===== config.mk =====
export PLATFORM = ihp-sg13g2
export DESIGN_NAME = alu_issue_ctrl
export DESIGN_NICKNAME = d
export VERILOG_FILES = /design/src/rtl/alu_issue_ctrl.sv
export SDC_FILE = /design/constraint.sdc
export NUM_CORES = 1
export LEC_CHECK = 0
export ABC_AREA = 1
export CORE_ASPECT_RATIO = 0.5
export CORE_MARGIN = 20
export CORE_UTILIZATION = 28
export CTS_CLUSTER_DIAMETER = 100
export DETAILED_ROUTE_END_ITERATION = 12
export DONT_BUFFER_PORTS = 1
export HOLD_SLACK_MARGIN = 0.05
export PLACE_DENSITY_LB_ADDON = 0.3
export SYNTH_ARGS = -nofsm -noshare
export SYNTH_HDL_FRONTEND = slang
export SYNTH_SLANG_ARGS = --single-unit

===== constraint.sdc =====
create_clock -name clk -period 1.1 [get_ports clk]
set_input_delay 0.22 -clock clk [delete_from_list [all_inputs] [get_ports clk]]
set_output_delay 0.22 -clock clk [all_outputs]
set_load 0.01 [all_outputs]

===== src/rtl/alu_issue_ctrl.sv =====
// Issue front end between decode and the combinational ALU: one op at a time.
// ALU_MULDIV_EN builds the iterative MUL/SMUL/DIV/IDIV engine.
module alu_issue_ctrl #(
    parameter int N = 32
) (
    input  logic         clk,
    input  logic         rst_n,
    input  logic         req_valid,
    output logic         req_ready,
    input  logic [N-1:0] req_a,
    input  logic [N-1:0] req_b,
    input  logic [4:0]   req_aluop,
    output logic [N-1:0] alu_a,
    output logic [N-1:0] alu_b,
    output logic [4:0]   alu_aluop,
    input  logic [N-1:0] alu_final_sum,
    input  logic         alu_cout,
    input  logic         alu_negative_flag,
    input  logic         alu_overflow_flag,
    input  logic         alu_zero_flag,
    output logic         rsp_valid,
    input  logic         rsp_ready,
    output logic [N-1:0] rsp_result,
    output logic         rsp_cout,
    output logic         rsp_negative_flag,
    output logic         rsp_overflow_flag,
    output logic         rsp_zero_flag,
    output logic         rsp_illegal_op,
    output logic         rsp_div_by_zero
);

    typedef enum logic [2:0] {
        IDLE, EXEC, RESP
`ifdef ALU_MULDIV_EN
        , MUL_IT, DIV_IT, FIXUP
`endif
    } state_t;

    state_t state;
    logic   op_bad;

    assign op_bad = (alu_aluop == 5'd0) || (alu_aluop > 5'd19);

`ifdef ALU_MULDIV_EN
    localparam int CW = (N > 1) ? $clog2(N) : 1;
    localparam logic [N-1:0] MIN_NEG = {1'b1, {(N-1){1'b0}}};

    logic [N-1:0]   hi, lo, b_q;
    logic [CW-1:0]  cnt;
    logic [4:0]     op_q;
    logic           neg, dz, ovf_sp;
    logic           is_mul, is_div, sgn;
    logic [N-1:0]   abs_a, abs_b;
    logic [N:0]     m_sum, d_sh, d_diff;
    logic [2*N-1:0] prod, sprod;
    logic [N-1:0]   quot, fix_res;
    logic           fix_ovf, fix_neg;

    assign is_mul = (req_aluop == 5'd4) || (req_aluop == 5'd5);
    assign is_div = (req_aluop == 5'd6) || (req_aluop == 5'd7);
    assign sgn    = req_aluop[0];
    assign abs_a  = (sgn && req_a[N-1]) ? -req_a : req_a;
    assign abs_b  = (sgn && req_b[N-1]) ? -req_b : req_b;

    // hi:lo is the product during MUL_IT, remainder:quotient during DIV_IT
    assign m_sum  = {1'b0, hi} + (lo[0] ? {1'b0, b_q} : '0);
    assign d_sh   = {hi, lo[N-1]};
    assign d_diff = d_sh - {1'b0, b_q};
    assign prod   = {hi, lo};
    assign sprod  = neg ? -prod : prod;
    assign quot   = neg ? -lo : lo;

    always_comb begin
        fix_res = lo;
        fix_ovf = 1'b0;
        fix_neg = 1'b0;
        unique case (1'b1)
            op_q == 5'd4: fix_ovf = |hi;
            op_q == 5'd5: begin
                fix_res = sprod[N-1:0];
                fix_ovf = !((&sprod[2*N-1:N-1]) || !(|sprod[2*N-1:N-1]));
                fix_neg = sprod[N-1];
            end
            op_q == 5'd7: begin
                fix_res = quot;
                fix_ovf = ovf_sp;
                fix_neg = quot[N-1];
            end
            default: ;
        endcase
    end
`else
    assign rsp_div_by_zero = 1'b0;
`endif

    always_ff @(posedge clk or negedge rst_n) begin
        if (!rst_n) begin
            state             <= IDLE;
            req_ready         <= 1'b1;
            rsp_valid         <= 1'b0;
            alu_a             <= '0;
            alu_b             <= '0;
            alu_aluop         <= '0;
            rsp_result        <= '0;
            rsp_cout          <= 1'b0;
            rsp_negative_flag <= 1'b0;
            rsp_overflow_flag <= 1'b0;
            rsp_zero_flag     <= 1'b0;
            rsp_illegal_op    <= 1'b0;
`ifdef ALU_MULDIV_EN
            rsp_div_by_zero   <= 1'b0;
            hi                <= '0;
            lo                <= '0;
            b_q               <= '0;
            cnt               <= '0;
            op_q              <= '0;
            neg               <= 1'b0;
            dz                <= 1'b0;
            ovf_sp            <= 1'b0;
`endif
        end else begin
            unique case (state)
                IDLE: if (req_valid) begin
                    req_ready <= 1'b0;
`ifdef ALU_MULDIV_EN
                    if (is_mul || is_div) begin
                        op_q   <= req_aluop;
                        hi     <= '0;
                        lo     <= abs_a;
                        b_q    <= abs_b;
                        cnt    <= '0;
                        dz     <= 1'b0;
                        neg    <= sgn & (req_a[N-1] ^ req_b[N-1]);
                        ovf_sp <= (req_aluop == 5'd7) && (req_a == MIN_NEG)
                                  && (&req_b);
                        state  <= is_mul ? MUL_IT : DIV_IT;
                    end else
`endif
                    begin
                        alu_a     <= req_a;
                        alu_b     <= req_b;
                        alu_aluop <= req_aluop;
                        state     <= EXEC;
                    end
                end
                EXEC: begin
                    alu_a     <= '0;
                    alu_b     <= '0;
                    alu_aluop <= '0;
                    rsp_valid <= 1'b1;
                    state     <= RESP;
                    rsp_result        <= op_bad ? '0 : alu_final_sum;
                    rsp_cout          <= !op_bad && alu_cout;
                    rsp_negative_flag <= !op_bad && alu_negative_flag;
                    rsp_overflow_flag <= !op_bad && alu_overflow_flag;
                    rsp_zero_flag     <= !op_bad && alu_zero_flag;
                    rsp_illegal_op    <= op_bad;
`ifdef ALU_MULDIV_EN
                    rsp_div_by_zero   <= 1'b0;
`endif
                end
`ifdef ALU_MULDIV_EN
                MUL_IT: begin
                    {hi, lo} <= {m_sum, lo[N-1:1]};
                    cnt      <= cnt + 1'b1;
                    if (cnt == CW'(N-1)) state <= FIXUP;
                end
                DIV_IT: begin
                    if (b_q == '0) begin
                        lo    <= '1;
                        neg   <= 1'b0;
                        dz    <= 1'b1;
                        state <= FIXUP;
                    end else begin
                        hi  <= d_diff[N] ? d_sh[N-1:0] : d_diff[N-1:0];
                        lo  <= {lo[N-2:0], !d_diff[N]};
                        cnt <= cnt + 1'b1;
                        if (cnt == CW'(N-1)) state <= FIXUP;
                    end
                end
                FIXUP: begin
                    rsp_result        <= fix_res;
                    rsp_cout          <= 1'b0;
                    rsp_negative_flag <= fix_neg;
                    rsp_overflow_flag <= fix_ovf;
                    rsp_zero_flag     <= (fix_res == '0);
                    rsp_illegal_op    <= 1'b0;
                    rsp_div_by_zero   <= dz;
                    rsp_valid         <= 1'b1;
                    state             <= RESP;
                end
`endif
                RESP: if (rsp_ready) begin
                    rsp_valid <= 1'b0;
                    req_ready <= 1'b1;
                    state     <= IDLE;
                end
                default: state <= IDLE;
            endcase
        end
    end

endmodule


=== After elaboration in Yosys (flattened, before gate mapping) ===
Cells that the tools add are included.

* Register bits: 111
* Latch bits: 0
* Bits in writable memories: 0
* Bits in read-only memories: 0
* Input port bits: 109
* Output and inout port bits: 109
* Logic and storage cells: 47
* Memories kept: 0

* Add/sub/neg operators: 0
* Multipliers: 0
* Div/mod/pow operators: 0
* Order comparisons: 1
* Equality and inequality tests: 4
* Shift operators: 0
* Muxes and demuxes: 15
* Bitwise operators: 0
* Reductions and logical operators: 15

{| class="wikitable"
|+ Operators with widths
! cell !! number
|-
| 32-bit one-hot mux with 2 select lines || 2
|-
| 32-bit two-way mux || 3
|-
| 5-bit one-hot mux with 2 select lines || 1
|-
| 3-bit one-hot mux with 3 select lines || 1
|-
| 3-bit two-way mux || 2
|-
| 2-bit AND reduction || 3
|-
| 2-bit nonzero test || 3
|-
| 5-bit > comparator, second input constant || 1
|-
| 5-bit zero test || 1
|-
| 5-bit two-way mux || 1
|-
| 1-bit logical AND || 4
|-
| 2-bit != test, second input constant || 2
|-
| 1-bit one-hot mux with 2 select lines || 2
|-
| 3-bit by 1-bit equality test with 1-bit output, second input constant || 1
|-
| 3-bit by 2-bit equality test with 1-bit output, second input constant || 1
|-
| 3-bit zero test || 1
|-
| 1-bit two-way mux || 3
|-
| 3-bit AND reduction || 1
|-
| 1-bit zero test || 1
|-
| 1-bit logical OR || 1
|}

=== Depth between registers and ports, before layout ===
Gate-level depths: netlist (run 1).

* Word-level depth: 4
* Gate-level depth with buffers: 7

=== Least setup slack after synthesis (run 1) ===
No wires, ideal clock.

* Path kind: input-to-reg
* Start: in req_valid
* End: reg alu_b[11]
* Setup time: 0.127 ns
* Arrival: 0.636 ns
* Setup slack: 0.337 ns
* Stages: 6
* Path buffers: 3
* Cells stage by stage: o21ai_1 > buf_2 > buf_8 > buf_8 > nand2_2 > o21ai_1

* Word-level cells in the longest chain between the ends: 2

{| class="wikitable"
|+ RTL lines
! item !! RTL line !! text
|-
| from (decl) || 8 || <nowiki>input logic req_valid,</nowiki>
|-
| 2-bit != test (no source line) || -- ||
|-
| 2-bit AND reduction (no source line) || -- ||
|-
| to (signal assigned) || 141 || <nowiki>alu_b <= req_b;</nowiki>
|-
| to (decl) || 14 || <nowiki>output logic [N-1:0] alu_b,</nowiki>
|}

Every way passes these cells.
A chain may end at the register's enable or synchronous reset.

=== Worst setup path in the final report (run 1) ===
* Start: reg alu_aluop[2]
* End: reg rsp_result[18]

* Word-level cells in the longest chain between the ends: 3
* Elaborated cells between the ends (all ways): 4
* Those cells by class: order compare (1); mux (1); reduce/logical (2)

{| class="wikitable"
|+ RTL lines
! item !! RTL line !! text
|-
| from (decl) || 15 || <nowiki>output logic [4:0] alu_aluop,</nowiki>
|-
| from (signal assigned) || 142 || <nowiki>alu_aluop <= req_aluop;</nowiki>
|-
| 5-bit > comparator or 5-bit zero test (tied branches) || 42 || <nowiki>assign op_bad = (alu_aluop == 5'd0) || (alu_aluop > 5'd19);</nowiki>
|-
| 1-bit logical OR * || 42 ||
|-
| 32-bit two-way mux * || 152 || <nowiki>rsp_result <= op_bad ? '0 : alu_final_sum;</nowiki>
|-
| to (signal assigned) || 152 ||
|-
| to (decl) || 23 || <nowiki>output logic [N-1:0] rsp_result,</nowiki>
|}

Mark *: on every way between the ends. The rest lies on a longest branch, timed or not.

==> flow_summary.json, run 1 <==
{
  "track_usage_pct": 5.92,
  "routed_wl_um": 21900,
  "ios": 218,
  "clock_power_share_pct": 22.2,
  "synth_seq_cells": 110,
  "drv_slew": 0,
  "internal_power_uw": 11200,
  "core-area_um2": 30200,
  "die_h_um": 165,
  "grt_pass1_vias": 3963,
  "grt_pass1_wl_um": 31200,
  "syn_area_per_cell_um2": 16.8,
  "wl_per_cell_um": 34.2,
  "grt_antenna_before_repair": 0,
  "rsz0062_at_grt": "false",
  "slowest_stage": "buf_1",
  "syn_inst": 522,
  "hp-class": "in2async",
  "syn-num-nets": 631,
  "fin_crit_sh_pct": 89.3,
  "cts_sinks": 110,
  "drv_fanout": 1,
  "nWellTaps": 0,
  "layout_commonest_cell": "nand2_1",
  "finalClockSkew_ns": 0.00389,
  "cts_buffer_depth": 2,
  "cp-start-kind": "flop",
  "place_congestion": 0.500,
  "violations": "max-fanout violations",
  "switching_power_uw": 4050,
  "switching_share_pct": 26.6,
  "tightest_slew_ns": 0.184,
  "crit_type": "reg2reg",
  "crit_buf_inv": 3,
  "status": "complete, but fails checks",
  "syn_to_final_growth_pct": 22.5,
  "dp_hpwl_um": 16400,
  "die-width_um": 291,
  "ys_types": 17,
  "drive_gt1_share_pct": 7.19,
  "slowest_delay_ns": 0.20,
  "cts_inserted_buffers": 17,
  "setup_violations": 0,
  "finalCriticalPeriod_ns": 0.982,
  "leakage_uw": 1.29,
  "p_seq_share_pct": 60.0,
  "slew_headroom_pct": 92.7,
  "yosys_warnings": 1,
  "ant_nets": 0,
  "worstPathCellList": "nor2_2 -> inv_1 -> nand2_1 -> buf_1 -> buf_1 -> nand3_1 -> nand2_1",
  "cp.required_ns": 1.28,
  "drv_cap": 0,
  "start_util_pct": 29.1,
  "firstDrtPassIters": 5,
  "cp.arrival_ns": 1.16,
  "nNetsFinal": 749,
  "synth-seq-area-share_pct": 61.3,
  "p_comb_share_pct": 17.8,
  "fmax_mhz": 1020,
  "peakVddDrop_uv": 11100,
  "p_total_uw": 15200,
  "viasPerCell": 5.95,
  "grt_max_degree": 111,
  "cts_tree": "done",
  "htree_num_levels": 4,
  "drcViolationCount": 0,
  "grt_remaining_overflow": 0,
  "syn_area_um2": 8790,
  "path_delay_family": "buffers and inverters",
  "path_clk_slew_ns": 0.03,
  "crit_path_end_kind": "flop",
  "worst-path-max-fanout": 8,
  "finalHoldViolations": 0,
  "row_count": 32,
  "via_count": 3808,
  "clock-root-buffer": "buf_8",
  "insertion_delay_ns": 0.30,
  "setup_tns_ns": 0,
  "die-area_um2": 48000,
  "mostFrequentLayoutCells": "nand2_1, dfrbpq_1, inv_1",
  "n_antenna_cell": 0,
  "numPortBuffers": 0,
  "drtIter0Drc": 153,
  "cellPowerDensity_nw_per_um2": 1410
}
[logic make-up after synthesis]
family | share of synthesized area [%]
AND/OR/NAND/NOR | 20.9
buffers and inverters | 10.3
flip-flops | 61.3
AO/OA/AOI/OAI | 7.43
other | 0.0826
[final timing paths]
check                      slack, ns        endpoint  cells past startpoint         startpoint
max in group asynchronous       0.68   rsp_result[4]                      1              rst_n
setup / recovery                0.12  rsp_result[18]                      7       alu_aluop[2]
hold / removal                  0.03   rsp_result[9]                      0              rst_n
setup reg to reg                0.12  rsp_result[18]                      7       alu_aluop[2]
min in group clk                0.09  rsp_result[27]                      3  alu_final_sum[27]
hold reg to reg                 0.31        state[1]                      2           state[1]
[registers in the layout (all words and copies together), names as in the netlist, 2 cells and up]
name        cells
alu_a          32
alu_b          32
rsp_result     32
alu_aluop       5
state           2
[worst register-to-register path, stage delays in order (launching register included)]
cell      delay [ns]
dfrbpq_1        0.18
nor2_2          0.08
inv_1           0.05
nand2_1         0.05
buf_1           0.14
buf_1           0.20
nand3_1         0.12
nand2_1         0.05
[final cells by class]
| type | instances | area, µm² |
|---|---|---|
| fillers | 1887 | 19500 |
| flip-flops and latches | 110 | 5390 |
| multi-input cells | 300 | 2490 |
| repair buffers | 132 | 1690 |
| clock buffers | 17 | 749 |
| inverters | 78 | 426 |
| clock inverters | 2 | 10.9 |
| tie cells | 1 | 7.26 |
[power groups by stage]
stage	Clock (µW)	Combinational [µW]	Sequential (µW)
after floorplan	0	2100	8730
after global placement	0	2500	9260
after detailed placement	0	2550	9250
after CTS	3500	2720	9210
after global routing	3620	3110	9320
final	3380	2710	9140
[cell usage after synthesis, drive strengths merged]
master | n | area, µm²
nand2 | 149 | 1120
dfrbpq | 110 | 5390
inv | 78 | 426
o21ai | 71 | 644
nand3 | 40 | 363
nor2b | 36 | 327
buf | 33 | 477
nor2 | 2 | 18.1
a21oi | 1 | 9.07
nor3 | 1 | 9.07
tielo | 1 | 7.26
[timing repair]
action,CTS,global route
hold endpoints to repair,71,0
resized for setup,0,1
hold buffers,71,0
endpoints found under the setup margin,0,13
setup buffers,0,1
[through the flow]
stage                     area [µm²]  hold slack, ns  worst slack (ns)  utilization, %  cells
after floorplan                 8790           0.282             0.337               -    522
after global placement          8840           0.292            0.0799            29.2    549
after detailed placement        8840           0.304            0.0578            29.2    549
after CTS                      10800          0.0548            0.0468            35.6    639
after global routing           10800          0.0606            0.0161            35.6    640
final                          10800          0.0334             0.118            35.6    640
[metal layers]
metal   global-route usage [%]  routed length, µm
Metal5                       0                  2
Metal4                   0.121                377
Metal3                    7.14               7000
Metal2                    17.9              14500
Note: power is estimated with default switching activity, not from simulation.
==> inputs of run 2 (changes only) <==
==> constraint.sdc (replaced) <==
create_clock -name clk -period 1.05 [get_ports clk]
set_input_delay 0.21 -clock clk [delete_from_list [all_inputs] [get_ports clk]]
set_output_delay 0.21 -clock clk [all_outputs]
set_load 0.01 [all_outputs]
==> flow_summary.json, run 2 (synthesized netlist as in run 1, its figures left out) <==
{
  "status": "complete, but fails checks",
  "violations": "max-fanout violations",
  "dp_hpwl_um": 16300,
  "crit_path_end_kind": "flop",
  "cts_inserted_buffers": 17,
  "drtIter0Drc": 207,
  "drcViolationCount": 0,
  "via_count": 3855,
  "cp.arrival_ns": 1.12,
  "ant_nets": 0,
  "worst-path-max-fanout": 8,
  "p_total_uw": 16000,
  "slowest_delay_ns": 0.20,
  "numPortBuffers": 0,
  "cellPowerDensity_nw_per_um2": 1480,
  "place_congestion": 0.499,
  "row_count": 32,
  "grt_antenna_before_repair": 0,
  "cp-start-kind": "flop",
  "hp-class": "in2async",
  "setup_tns_ns": 0,
  "nWellTaps": 0,
  "cts_sinks": 110,
  "insertion_delay_ns": 0.30,
  "finalHoldViolations": 0,
  "setup_violations": 0,
  "layout_commonest_cell": "nand2_1",
  "rsz0062_at_grt": "false",
  "slowest_stage": "dfrbpq_1",
  "peakVddDrop_uv": 13200,
  "drive_gt1_share_pct": 8.06,
  "clock-root-buffer": "buf_8",
  "viasPerCell": 5.98,
  "worst-r2r-cell-count": 6,
  "routed_wl_um": 21900,
  "die-area_um2": 48000,
  "worstPathCellList": "o21ai_1 -> buf_2 -> buf_8 -> buf_1 -> nand2_1 -> o21ai_1",
  "drv_fanout": 1,
  "cpMostUsedCell": "o21ai_1",
  "cts_tree": "done",
  "leakage_uw": 1.29,
  "grt_remaining_overflow": 0,
  "grt_pass1_vias": 3902,
  "nNetsFinal": 754,
  "die-width_um": 291,
  "grt_pass1_wl_um": 31500,
  "finalCriticalPeriod_ns": 0.964,
  "drv_slew": 0,
  "grt_max_degree": 101,
  "fmax_mhz": 1040,
  "tightest_slew_ns": 0.193,
  "path_delay_family": "buffers and inverters",
  "track_usage_pct": 5.97,
  "slew_headroom_pct": 92.3,
  "n_antenna_cell": 0,
  "cp_num_cells": 6,
  "mostFrequentLayoutCells": "nand2_1, dfrbpq_1, inv_1",
  "finalClockSkew_ns": 0.00398,
  "htree_num_levels": 4,
  "crit_buf_inv": 3,
  "start_util_pct": 29.1,
  "firstDrtPassIters": 4,
  "path_clk_slew_ns": 0.03,
  "wl_per_cell_um": 33.9,
  "top_regs": "alu_a x32, alu_b x32, rsp_result x32",
  "fin_crit_sh_pct": 91.8,
  "ios": 218,
  "core-area_um2": 30200,
  "syn_to_final_growth_pct": 23.6,
  "crit_type": "reg2reg",
  "drv_cap": 0,
  "cts_buffer_depth": 2,
  "cp.required_ns": 1.21,
  "postCtsSetupBuffers": 0,
  "die_h_um": 165
}
## run 2: changes by cell type in the layout (fill, tap and decap cells not counted)
cell,previous run,this run
buf_2,8,13
buf_1,45,42
buf_4,6,4
buf_8,3,6
dlygate4sd3_1,71,73
## run 2: report_power, final
part	internal [µW]	switching, µW	total [µW]
Clock	2290	1230	3520
Sequential	8230	1340	9570
Combinational	1290	1670	2960
## run 2: layout make-up
class                   instances  area (µm²)
flip-flops and latches        110        5390
multi-input cells             300        2490
repair buffers                137        1790
tie cells                       1        7.26
inverters                      78         426
clock buffers                  17         749
clock inverters                 2        10.9
fillers                      1887       19400
## run 2: worst reg2reg max path, stage delays in order, from the launching register on
cell and delay [ns]:
dfrbpq_1 0.20, o21ai_1 0.10, buf_2 0.14, buf_8 0.10, buf_1 0.12, nand2_1 0.09, o21ai_1 0.07
## run 2: per-stage QoR
stage | cell area, µm² | cells | utilization [%] | hold slack, ns | worst slack (ns)
finish | 10900 | 645 | 35.9 | 0.0262 | 0.0858
global route | 10900 | 645 | 35.9 | 0.0528 | 0.00394
CTS | 10900 | 645 | 35.9 | 0.0595 | 0.0663
detailed placement | 8910 | 553 | 29.5 | 0.295 | 0.0567
global placement | 8910 | 553 | 29.5 | 0.300 | 0.0872
floorplan | 8790 | 522 | - | 0.282 | 0.297
## run 2: final timing paths
path	from	slack, ns	endpoint
max	state[0]	0.09	alu_a[28]
min	rst_n	0.03	rsp_result[5]
max reg2reg	state[0]	0.09	alu_a[28]
min reg2reg	state[1]	0.31	state[1]
max in group asynchronous	rst_n	0.48	rsp_result[21]
min in group clk	alu_final_sum[27]	0.09	rsp_result[27]
## run 2: what timing repair did
| action | in CTS | in global routing |
|---|---|---|
| hold endpoints to repair | 72 | 0 |
| gates resized for setup | 0 | 2 |
| setup endpoints to repair | 0 | 12 |
| hold buffers | 73 | 0 |
## run 2: routing by layer
metal,share of wire [%],vias to the layer above,wire (µm),track usage [%]
Metal1,-,1938,-,-
Metal2,66,1853,14400,18.2
Metal3,32,64,7050,7.16
Metal4,1.9,0,419,0
Metal5,0,-,0,0
==> inputs of run 3 (changes only) <==
==> constraint.sdc (replaced) <==
create_clock -name clk -period 1 [get_ports clk]
set_input_delay 0.2 -clock clk [delete_from_list [all_inputs] [get_ports clk]]
set_output_delay 0.2 -clock clk [all_outputs]
set_load 0.01 [all_outputs]
==> flow_summary.json, run 3 (synthesized netlist as in run 1, its figures left out) <==
{
  "drtIter0Drc": 187,
  "status": "complete, but fails checks",
  "nWellTaps": 0,
  "worst-r2r-cell-count": 6,
  "start_util_pct": 29.1,
  "violations": "max-fanout violations",
  "routed_wl_um": 22200,
  "core-area_um2": 30200,
  "layout_commonest_cell": "nand2_1",
  "fin_crit_sh_pct": 93.8,
  "viasPerCell": 5.95,
  "slew_headroom_pct": 90.1,
  "n_antenna_cell": 0,
  "finalHoldViolations": 0,
  "dp_hpwl_um": 16500,
  "crit_start": "state[0]",
  "via_count": 3863,
  "mostFrequentLayoutCells": "nand2_1, dfrbpq_1, inv_1",
  "r2r_slack_ns": 0.06,
  "crit_path_end_kind": "flop",
  "die-area_um2": 48000,
  "numPortBuffers": 0,
  "wl_metal4_um": 504,
  "drive_gt1_share_pct": 10.3,
  "worstPathCellList": "inv_1 -> nand3_1 -> buf_4 -> buf_1 -> buf_2 -> o21ai_1",
  "grt_pass1_vias": 3925,
  "top_regs": "alu_a x32, alu_b x32, rsp_result x32",
  "cts_sinks": 110,
  "drv_fanout": 1,
  "wl_per_cell_um": 34.2,
  "ios": 218,
  "insertion_delay_ns": 0.30,
  "slowest_delay_ns": 0.21,
  "grt_max_degree": 102,
  "die-width_um": 291,
  "drcViolationCount": 0,
  "finalCriticalPeriod_ns": 0.938,
  "leakage_uw": 1.29,
  "cts_tree": "done",
  "grt_remaining_overflow": 0,
  "cp.arrival_ns": 1.09,
  "crit_type": "reg2reg",
  "place_congestion": 0.497,
  "path_clk_slew_ns": 0.03,
  "wl_metal2_um": 14600,
  "peakVddDrop_uv": 24000,
  "nNetsFinal": 758,
  "row_count": 32,
  "slowest_stage": "dfrbpq_1",
  "ant_nets": 0,
  "fmax_mhz": 1070,
  "firstDrtPassIters": 4,
  "htree_num_levels": 4,
  "cellPowerDensity_nw_per_um2": 1550,
  "die_h_um": 165,
  "finalClockSkew_ns": 0.00451,
  "syn_to_final_growth_pct": 24.4,
  "reg2reg_to": "alu_b[17]",
  "drv_slew": 0,
  "grt_antenna_before_repair": 0,
  "cts_inserted_buffers": 17,
  "setup_violations": 0,
  "post-place-cells": 550,
  "cts_buffer_depth": 2,
  "worst-path-max-fanout": 8,
  "wl_metal3_um": 7060,
  "cp-start-kind": "flop",
  "track_usage_pct": 6.06,
  "setup_tns_ns": 0,
  "clock-root-buffer": "buf_8",
  "hp-class": "in2async",
  "cp.required_ns": 1.15,
  "finalNonFillerCells": 649,
  "crit_path_end": "alu_b[17]",
  "drv_cap": 0,
  "grt_pass1_wl_um": 32000,
  "r2r_start": "state[0]",
  "tightest_slew_ns": 0.247
}
==> run 3: cell count changes in the layout (fill, tap and decap cells not counted), sizes merged <==
| cell | previous run | this run |
|---|---|---|
| dlygate4sd3 | 73 | 72 |
| buf | 81 | 86 |
==> run 3: metal layers <==
metal	GRT usage (%)	part of all wire, %
Metal5	0	0
Metal2	18.5	66
Metal3	7.28	32
Metal4	0.00934	2.3
==> run 3: critical path, delay by kind of cell, from the launching register on <==
family	cells	cell delay, ns
buffers and inverters	4	0.38
DFF	1	0.21
AOI/OAI and AO/OA	1	0.12
and+or+nand+nor	1	0.09
==> run 3: area by class of cell <==
class                      instances  area, µm²
fill                            1887      19300
sequential                       110       5390
multi-input combinational        300       2490
timing repair buffer             141       1860
clock buffer                      17        749
inverter                          78        426
clock inverter                     2       10.9
tie                                1       7.26
==> run 3: timing repair <==
action                     4_1_cts  5_1_grt
pin swaps                        0        5
setup buffers                    0        8
setup endpoints to repair        1       67
resized for setup                1        9
hold buffers                    72        0
hold endpoints to repair        78        0
==> run 3: worst min path at each step <==
stage / start / to
after global routing: alu_zero_flag / rsp_zero_flag
final: rst_n / rsp_result[19]
after global placement: state[1] / state[1]
after floorplan: state[1] / state[1]
after CTS: alu_final_sum[26] / rsp_result[26]
after detailed placement: state[1] / state[1]
==> run 3: report_power, final <==
part | internal [µW] | switching, µW | total [µW]
clock | 2400 | 1300 | 3710
combinational | 1450 | 1790 | 3230
sequential | 8640 | 1410 | 10100
total | 12500 | 4510 | 17000
==> run 3: metrics by stage <==
stage                     cell area [µm²]  power, µW  utilization, %  hold slack (ns)  setup WS [ns]
after detailed placement             8900      13100            29.4            0.303        0.00103
after global placement               8900      13100            29.4            0.307         0.0285
after CTS                           10800      17100            35.8           0.0517        0.00595
after floorplan                      8790      11900               -            0.282          0.250
after global routing                10900      17900            36.2           0.0513       -0.00311
final                               10900      17000            36.2           0.0183         0.0621
